**config.mk**
```make
export PLATFORM = asap7
export DESIGN_NAME = labsim2_3_decoder
export DESIGN_NICKNAME = d
export VERILOG_FILES = /design/src/rtl/labsim2_pkg.sv /design/src/rtl/labsim2_3_decoder_dec3to8.sv /design/src/rtl/labsim2_3_decoder.sv
export SDC_FILE = /design/constraint.sdc
export NUM_CORES = 1
export LEC_CHECK = 0
export BUFFER_PORTS_ARGS = -buffer_cell BUFx3_ASAP7_75t_R
export CELL_PAD_IN_SITES_DETAIL_PLACEMENT = 1
export CELL_PAD_IN_SITES_GLOBAL_PLACEMENT = 1
export CORE_AREA = 1.2 1.2 5.3 5.5
export CORNER = BC
export DETAILED_ROUTE_END_ITERATION = 10
export DIE_AREA = 0 0 6.5 6.7
export PLACE_DENSITY_LB_ADDON = 0.3
export SLEW_MARGIN = 20
export SYNTH_ARGS = -nofsm -noshare
export SYNTH_HDL_FRONTEND = slang
export SYNTH_SLANG_ARGS = --single-unit
```
**constraint.sdc**
```tcl
# times in ps, capacitances in fF
create_clock -name clk -period 80 [get_ports clk]
set_input_delay 16 -clock clk [delete_from_list [all_inputs] [get_ports clk]]
set_output_delay 16 -clock clk [all_outputs]
set_load 5 [all_outputs]
```
**src/rtl/labsim2_pkg.sv**
```systemverilog
`default_nettype none
// ============================================================================
// Package : labsim2_pkg
// Brief   : Widths, the inactive output value and the 3-to-8 decode helper
//           shared by the labsim2_3 decoder files.
// Revision: 1.0 - initial release
// ============================================================================
package labsim2_pkg;

   localparam int SEL_W = 3;
   localparam int OUT_W = 8;

   // Output value with no line active, expressed in active-high polarity.
   localparam logic [OUT_W-1:0] OUT_INACTIVE = '0;

   // Active-high one-hot decode: bit 'sel' set, every other bit clear.
   function automatic logic [OUT_W-1:0] decode3to8(input logic [SEL_W-1:0] sel);
      logic [OUT_W-1:0] res;
      res      = '0;
      res[sel] = 1'b1;
      return res;
   endfunction

endpackage : labsim2_pkg
`default_nettype wire

```
**src/rtl/labsim2_3_decoder_dec3to8.sv**
```systemverilog
`default_nettype none
// ============================================================================
// Module  : dec3to8
// Brief   : Purely combinational 3-to-8 active-high one-hot decoder.
// Revision: 1.0 - initial release
// ============================================================================
module dec3to8
   import labsim2_pkg::*;
(
   input  logic [SEL_W-1:0] sel_i,
   output logic [OUT_W-1:0] onehot_o
);

   // Decode the select code into its one-hot line.
   always_comb begin
      onehot_o = decode3to8(sel_i);
   end

endmodule : dec3to8
`default_nettype wire

```
**src/rtl/labsim2_3_decoder.sv**
```systemverilog
`default_nettype none
// ============================================================================
// Module  : labsim2_3_decoder
// Brief   : Registered 3-to-8 decoder with selectable output polarity and a
//           synchronous active-low reset that forces all lines inactive.
// Revision: 1.0 - initial release
// ============================================================================
module labsim2_3_decoder
   import labsim2_pkg::*;
#(
   parameter bit ACTIVE_LOW = 1'b0
)(
   input  logic             clk,
   input  logic             rst_n,
   input  logic [SEL_W-1:0] da,
   output logic [OUT_W-1:0] q
);

   logic [OUT_W-1:0] dec_onehot;
   logic [OUT_W-1:0] pol_onehot;
   logic [OUT_W-1:0] inactive_val;
   logic [OUT_W-1:0] q_d;
   logic [OUT_W-1:0] q_q;

   dec3to8 u_dec (
      .sel_i    (da),
      .onehot_o (dec_onehot)
   );

   // Polarity is fixed at elaboration, so the inversion is resolved statically.
   generate
      if (ACTIVE_LOW) begin : g_pol_low
         assign pol_onehot   = ~dec_onehot;
         assign inactive_val = ~OUT_INACTIVE;
      end else begin : g_pol_high
         assign pol_onehot   = dec_onehot;
         assign inactive_val = OUT_INACTIVE;
      end
   endgenerate

   // Next output value: reset wins over the decode.
   always_comb begin
      q_d = pol_onehot;
      if (!rst_n) begin
         q_d = inactive_val;
      end
   end

   // Output register; q comes straight from these flops.
   always_ff @(posedge clk) begin
      q_q <= q_d;
   end

   assign q = q_q;

endmodule : labsim2_3_decoder
`default_nettype wire

```
After elaboration in Yosys (flattened, before gate mapping)
Cells that the tools add are included.
{"block": "totals", "elab_cells": 6, "input_bits": 5, "ff_bits": 8, "out_inout_bits": 8}
{"block": "op_classes", "muxes": 2, "n_lt_le_gt_ge": 2, "n_reduce_logical": 1}
{"cell": "$lt A3 B4 Y1 const B", "count": 1}
{"cell": "$demux W1 S3", "count": 1}
{"cell": "$ge A3 B1 Y1 const B", "count": 1}
{"cell": "$logic_and A1 B1 Y1", "count": 1}
{"cell": "$mux W1", "count": 1}

Depth between registers and ports, before layout
Gate-level depths: netlist (run 1).
{"block": "depth", "word_depth": 4, "ltp_mapped": 2, "mapped_depth_nobuf": 2}

By module
A second synthesis (run 1) with hierarchy kept.
{"block": "unflattened", "hier_cells": 36, "hier_area_um2": 4.520}
{"mod": "labsim2_3_decoder", "instances": 1, "area_each_um2": 3.383, "seq_area_each_um2": 2.333, "cells_per_inst": 24}
{"mod": "dec3to8", "instances": 1, "area_each_um2": 1.137, "seq_area_each_um2": 0.000, "cells_per_inst": 12}

Least setup slack after synthesis (run 1)
Ideal clock, no wire load.
{"block": "synth_timing", "path_kind": "register to output", "startpoint": "reg q_q[0] (netlist: q[0])", "endpoint": "out q[0]", "slack_ps": 14.4, "stages_incl_launch_ff": 2, "path_buffers": 0, "t_required_ps": 64.0, "arrival_time_ps": 49.6, "path_cell_list": "DFFHQNx1 -> INVx1"}
{"item": "from (decl)", "line": "labsim2_3_decoder.sv:23", "rtl": "logic [OUT_W-1:0] q_q;"}
{"item": "from (signal assigned)", "line": "labsim2_3_decoder.sv:51", "rtl": "q_q <= q_d;"}
{"item": "to (decl)", "line": "labsim2_3_decoder.sv:16", "rtl": "output logic [OUT_W-1:0] q"}
No word-level cell between the ends.

Worst setup path after layout (run 1)
{"block": "layout_timing", "startpoint": "reg q_q[7] (netlist: q[7])", "endpoint": "out q[7]"}
No word-level cell between the ends.

==> flow_metrics.tcl, run 1 <==
set metrics [dict create \
    drcViolationCount 0 \
    port_buffers 12 \
    post-route-min-period_ps 102.3 \
    mappedNetlistNets 33 \
    drt-initial-drc-count 3 \
    powerDensity_nw_per_um2 48480 \
    final_hold_viol_count 0 \
    grt_max_degree 9 \
    hold-worst-slack_ps 3.141 \
    wire_length_of_the_first_global_routing_pass_um 121 \
    floorplan.core_area_um2 16.40 \
    detail-route-antenna-nets 0 \
    synth_seq_area_share_pct 60.38 \
    maxSlewHeadroom_pct 95.21 \
    worst_setup_path_startpoint "q[7]" \
    clock_power_share_pct 33.5 \
    die-area_um2 43.55 \
    start_util_pct 23.56 \
    rsz0062_at_grt "yes" \
    cp_data_arrival_time_ps 86 \
    final_cell_count_no_fill 73 \
    setup_viol 8 \
    flow.area_growth_from_synthesis_pct 55.46 \
    outcome "complete, but fails checks" \
    synth_cells 28 \
    drt-wirelength-per-cell_um 1.014 \
    post-layout-total-power_uw 291.2 \
    slew_violations 0 \
    grtUsageTotal_pct 2.494 \
    wirelength_um 74 \
    critPathRequiredTime_ps 64 \
    placed_instances 70 \
    crit_path_max_incr_delay_ps 36 \
    ys.warnings.count 1 \
    dp_worst_setup_slack_ps 1.593 \
    post_drt_via_cell_ratio 3.753 \
    tritoncts_clock_tree "built" \
    p_switching_uw 69.30 \
    clock-sinks 8 \
    final_nets 50 \
    detailroute.via_count 274 \
    crit_path_max_fanout 1 \
    failing_checks "negative setup slack" \
    min-delay-path-class "in -> reg" \
    die_width_um 6.500 \
    critPathCaptureType "output pin" \
    final_min_period_over_clock_period_pct 127.8 \
    rows 15 \
    post_synthesis_instance_area_um2 3.864 \
    cts_max_path_buffers 2 \
    drive_gt1_share_pct 60.47 \
    synth.area.top_cells "DFFHQNx1 (60%), AND4x2 (18%), INVx1 (9.1%), AND3x2 (5.3%), INVx2 (3.0%)" \
    grt-ovfl-total 0 \
    timing_worst_slew_pin_value_ps 15.34 \
    synth_area_leader "DFFHQNx1" \
    drt_pass1_iterations 2 \
    max_cap_violations 0 \
    dpl.hpwl_um 63.90 \
    largest_register_ff_count 8 \
    fmax_ghz 9.778 \
    hp-start "da[0]" \
    cts-buffers-inserted 3 \
    placer_congestion_estimate 0.4493 \
    htree_levels 1 \
    crit_path_start_kind "register" \
    cpMaxStageDelayCell "DFFHQNx1" \
    via_count_of_the_first_global_routing_pass 291 \
    yosys_cell_types 7 \
    cts_resized 0 \
    synth.top_cell.area_share_pct 60.38 \
    leakagePower_uw 0.003396 \
    antenna_cells_inserted 0 \
    post_synth.cell_area_avg_um2 0.1380 \
    vdd.ir_drop.worst_v 0.008650 \
    comb_power_share_pct 12.6 \
    crit_type "reg -> out" \
    switching_share_pct 23.80 \
    reg_clk_slew_reported_paths_ps 11 \
    final.setup.worst_slack_ps -22.27 \
    boundaryPins 13 \
    cts_root_buf "BUFx2" \
    fp.dieH_um 6.700 \
    worstPathCellList "INVx1, BUFx3" \
    yosys_register_bits 8 \
    seq_power_share_pct 53.9 \
    power.internal_uw 221.9 \
]
-- power by group through the flow --
stage               sequential, uW  clock [uW]  combinational [uW]
CTS                            157        99.9                37.0
floorplan                      161           0                16.7
detailed placement             161           0                36.9
global route                   157         105                38.3
finish                         157        97.4                36.7
global placement               161           0                36.2
-- cell usage in the layout (no fill, tap or decap), drive strengths merged --
cell	n
AND3	2
AND4	6
BUF	15
DFFHQN	8
INV	11
NOR2	1
-- cell usage after synthesis --
library cell	number
AND3x2	2
AND4x2	6
DFFHQNx1	8
INVx1	8
INVx2	2
INVx3	1
NOR2x1	1
-- critical path: cells and delay by family, from the launching register on --
kind                   cells  cell delay, ps
DFF                        1              36
buffers and inverters      2              23
-- cell families (layout without fill, tap and decap cells) --
kind of cell / after synthesis / in the layout / share of synthesized area (%)
buffers and inverters: 11 / 26 / 13.96
DFF: 8 / 8 / 60.38
and+or+nand+nor: 9 / 9 / 25.66
-- repair_timing --
action                     CTS  global route
setup endpoints to repair    8             8
hold buffers                 0             0
setup buffers                0             0
-- through the flow --
stage	TNS, ps	utilization, %	instance area, um^2
floorplan	0	-	3.864
global placement	0	35.29	5.788
detailed placement	0	35.29	5.788
CTS	-183.7	36.62	6.007
global route	-207.6	36.62	6.007
finish	-175.5	36.62	6.007
-- worst paths after layout --
path                to  depth (start not counted)
hold / removal    q[1]                          2
setup / recovery  q[7]                          2
-- routing by layer --
| metal | vias to the layer above | global-route usage (%) | wire length, um | part of all wire [%] |
|---|---|---|---|---|
| M1 | 117 | - | - | - |
| M7 | - | 0 | 0 | 0 |
| M4 | 13 | 2.716 | 9 | 12 |
| M3 | 20 | 4.726 | 34 | 46 |
| M5 | 0 | 1.646 | 6 | 8.1 |
| M2 | 124 | 3.413 | 24 | 32 |
| M6 | 0 | 0 | 0 | 0 |
-- layout make-up --
class                      instances  area [um^2]
sequential                         8        2.333
fill                             111        10.40
timing repair buffer              12        1.050
multi-input combinational          9       0.9914
tap                               30       0.8748
inverter                          11       0.5395
clock buffer                       3       0.2187
Power figures use the tool's default switching activity.
==> run 2, diff against run 1 <==
Settings changed: CTS_BUF_LIST from default to BUFx8_ASAP7_75t_R.
==> run 2 against run 1 <==
The flow still finishes with violations (negative setup slack). Via count up 4.4%. Total power rose by 44%. Clock power increased by 130%. Sequential power about the same. Cell count up 1.4%. Die area unchanged. Sequential share of layout area shrank 2.3 points. Non-clock buffer count is 1 higher. Utilization is 2.3 points higher. Sequential cell count stayed put. Count of clock-buffer cells in the layout did not move. Critical path depth unchanged.
==> flow_metrics.tcl, run 2 (synthesized netlist as in run 1, its figures left out) <==
set metrics [dict create \
    via_count_of_the_first_global_routing_pass 309 \
    hp-start "da[2]" \
    reg_clk_slew_reported_paths_ps 7 \
    floorplan.core_area_um2 16.40 \
    fp.dieH_um 6.700 \
    grt-ovfl-total 0 \
    dpl.hpwl_um 63.90 \
    maxSlewHeadroom_pct 94.95 \
    detailroute.via_count 286 \
    min-delay-path-class "in -> reg" \
    fmax_ghz 9.462 \
    drt_pass1_iterations 2 \
    grtUsageTotal_pct 3.023 \
    timing_worst_slew_pin_value_ps 16.16 \
    final_common_cell "BUFx3" \
    setup_viol 8 \
    timing.hold.worst_endpoint "q[6]" \
    flow.area_growth_from_synthesis_pct 65.27 \
    boundaryPins 13 \
    hold-worst-slack_ps 1.166 \
    vdd.ir_drop.worst_v 0.01376 \
    cp_data_arrival_time_ps 90 \
    drt-wirelength-per-cell_um 1.149 \
    die_width_um 6.500 \
    drt-initial-drc-count 1 \
    grt_max_degree 9 \
    antenna_cells_inserted 0 \
    port_buffers 12 \
    leakagePower_uw 0.003766 \
    final_min_period_over_clock_period_pct 132.1 \
    max_cap_violations 0 \
    clock-sinks 8 \
    failing_checks "negative setup slack" \
    min_delay_path_depth 2 \
    rows 15 \
    drive_gt1_share_pct 61.36 \
    place_area_um2 5.788 \
    wire_length_of_the_first_global_routing_pass_um 141 \
    routed-wl-m4_um 9 \
    post_drt_via_cell_ratio 3.865 \
    critPathCaptureType "output pin" \
    wl_m2_um 25 \
    cts_max_path_buffers 2 \
    final_area_um2 6.386 \
    post-route-min-period_ps 105.7 \
    m3WireLength_um 42 \
    final_nets 51 \
    detail-route-antenna-nets 0 \
    largest_register_ff_count 8 \
    crit_type "reg -> out" \
    cts-buffers-inserted 3 \
    rsz0062_at_grt "yes" \
    drcViolationCount 0 \
    final_hold_viol_count 0 \
    slew_violations 0 \
    final_cell_mix "BUFx3 (12), INVx1 (8), DFFHQNx1 (8)" \
    start_util_pct 23.56 \
    crit_path_max_fanout 1 \
    wirelength_um 85 \
    final_core_util_pct 38.93 \
    htree_levels 1 \
    placer_congestion_estimate 0.4493 \
    critPathRequiredTime_ps 64 \
    final.setup.worst_slack_ps -25.69 \
    post-cts-setup-buffer-count 0 \
    outcome "complete, but fails checks" \
    cts_root_buf "BUFx8" \
    powerDensity_nw_per_um2 65640 \
    crit_path_start_kind "register" \
    die-area_um2 43.55 \
    tritoncts_clock_tree "built" \
]
## run 2: cell count changes in the layout (fill, tap and decap cells not counted), sizes merged
cell  delta
BUF      +1
## run 2: stage by stage
stage	power, uW	setup WS (ps)	cells	TNS (ps)
6_report	419.2	-25.69	74	-202.7
5_1_grt	429.9	-29.46	74	-225.0
4_1_cts	422.2	-26.51	74	-208.5
3_5_place_dp	198.3	1.593	70	0
3_3_place_gp	197.6	1.847	70	0
2_1_floorplan	177.9	14.37	28	0
## run 2: timing repair
action	4_1_cts	5_1_grt
hold buffers	1	0
setup endpoints to repair	8	8
endpoints found under the hold margin	1	0
gates resized for setup	0	0
## run 2: power by group
part | switching, uW | internal [uW]
registers | 1.13 | 157
clock network | 54.0 | 169
logic | 21.5 | 16.6
total | 76.6 | 343
## run 2: how the worst max path moves through the flow
stage	start	slack (ps)	cells past startpoint	to
floorplan	q[0]	14	1	q[0]
global placement	da[0]	2	3	q[4]
detailed placement	da[0]	2	3	q[4]
CTS	q[2]	-27	2	q[2]
global route	q[6]	-29	2	q[6]
finish	q[2]	-26	2	q[2]
## run 2: critical path: stages (launching register included)
cell      delay (ps)
DFFHQNx1          35
INVx1              7
BUFx3             17
## run 2: cell type report
| cell class | count | area, um^2 |
|---|---|---|
| fillers | 112 | 10.02 |
| flip-flops and latches | 8 | 2.333 |
| repair buffers | 13 | 1.123 |
| multi-input cells | 9 | 0.9914 |
| clock buffers | 3 | 0.5249 |
| inverters | 11 | 0.5395 |
| well taps | 30 | 0.8748 |
## run 2: routing by layer
layer | GRT usage [%] | part of all wire [%]
M2 | 3.754 | 29
M3 | 6.021 | 49
M4 | 2.619 | 11
M5 | 2.778 | 11
M6 | 0 | 0
M7 | 0 | 0
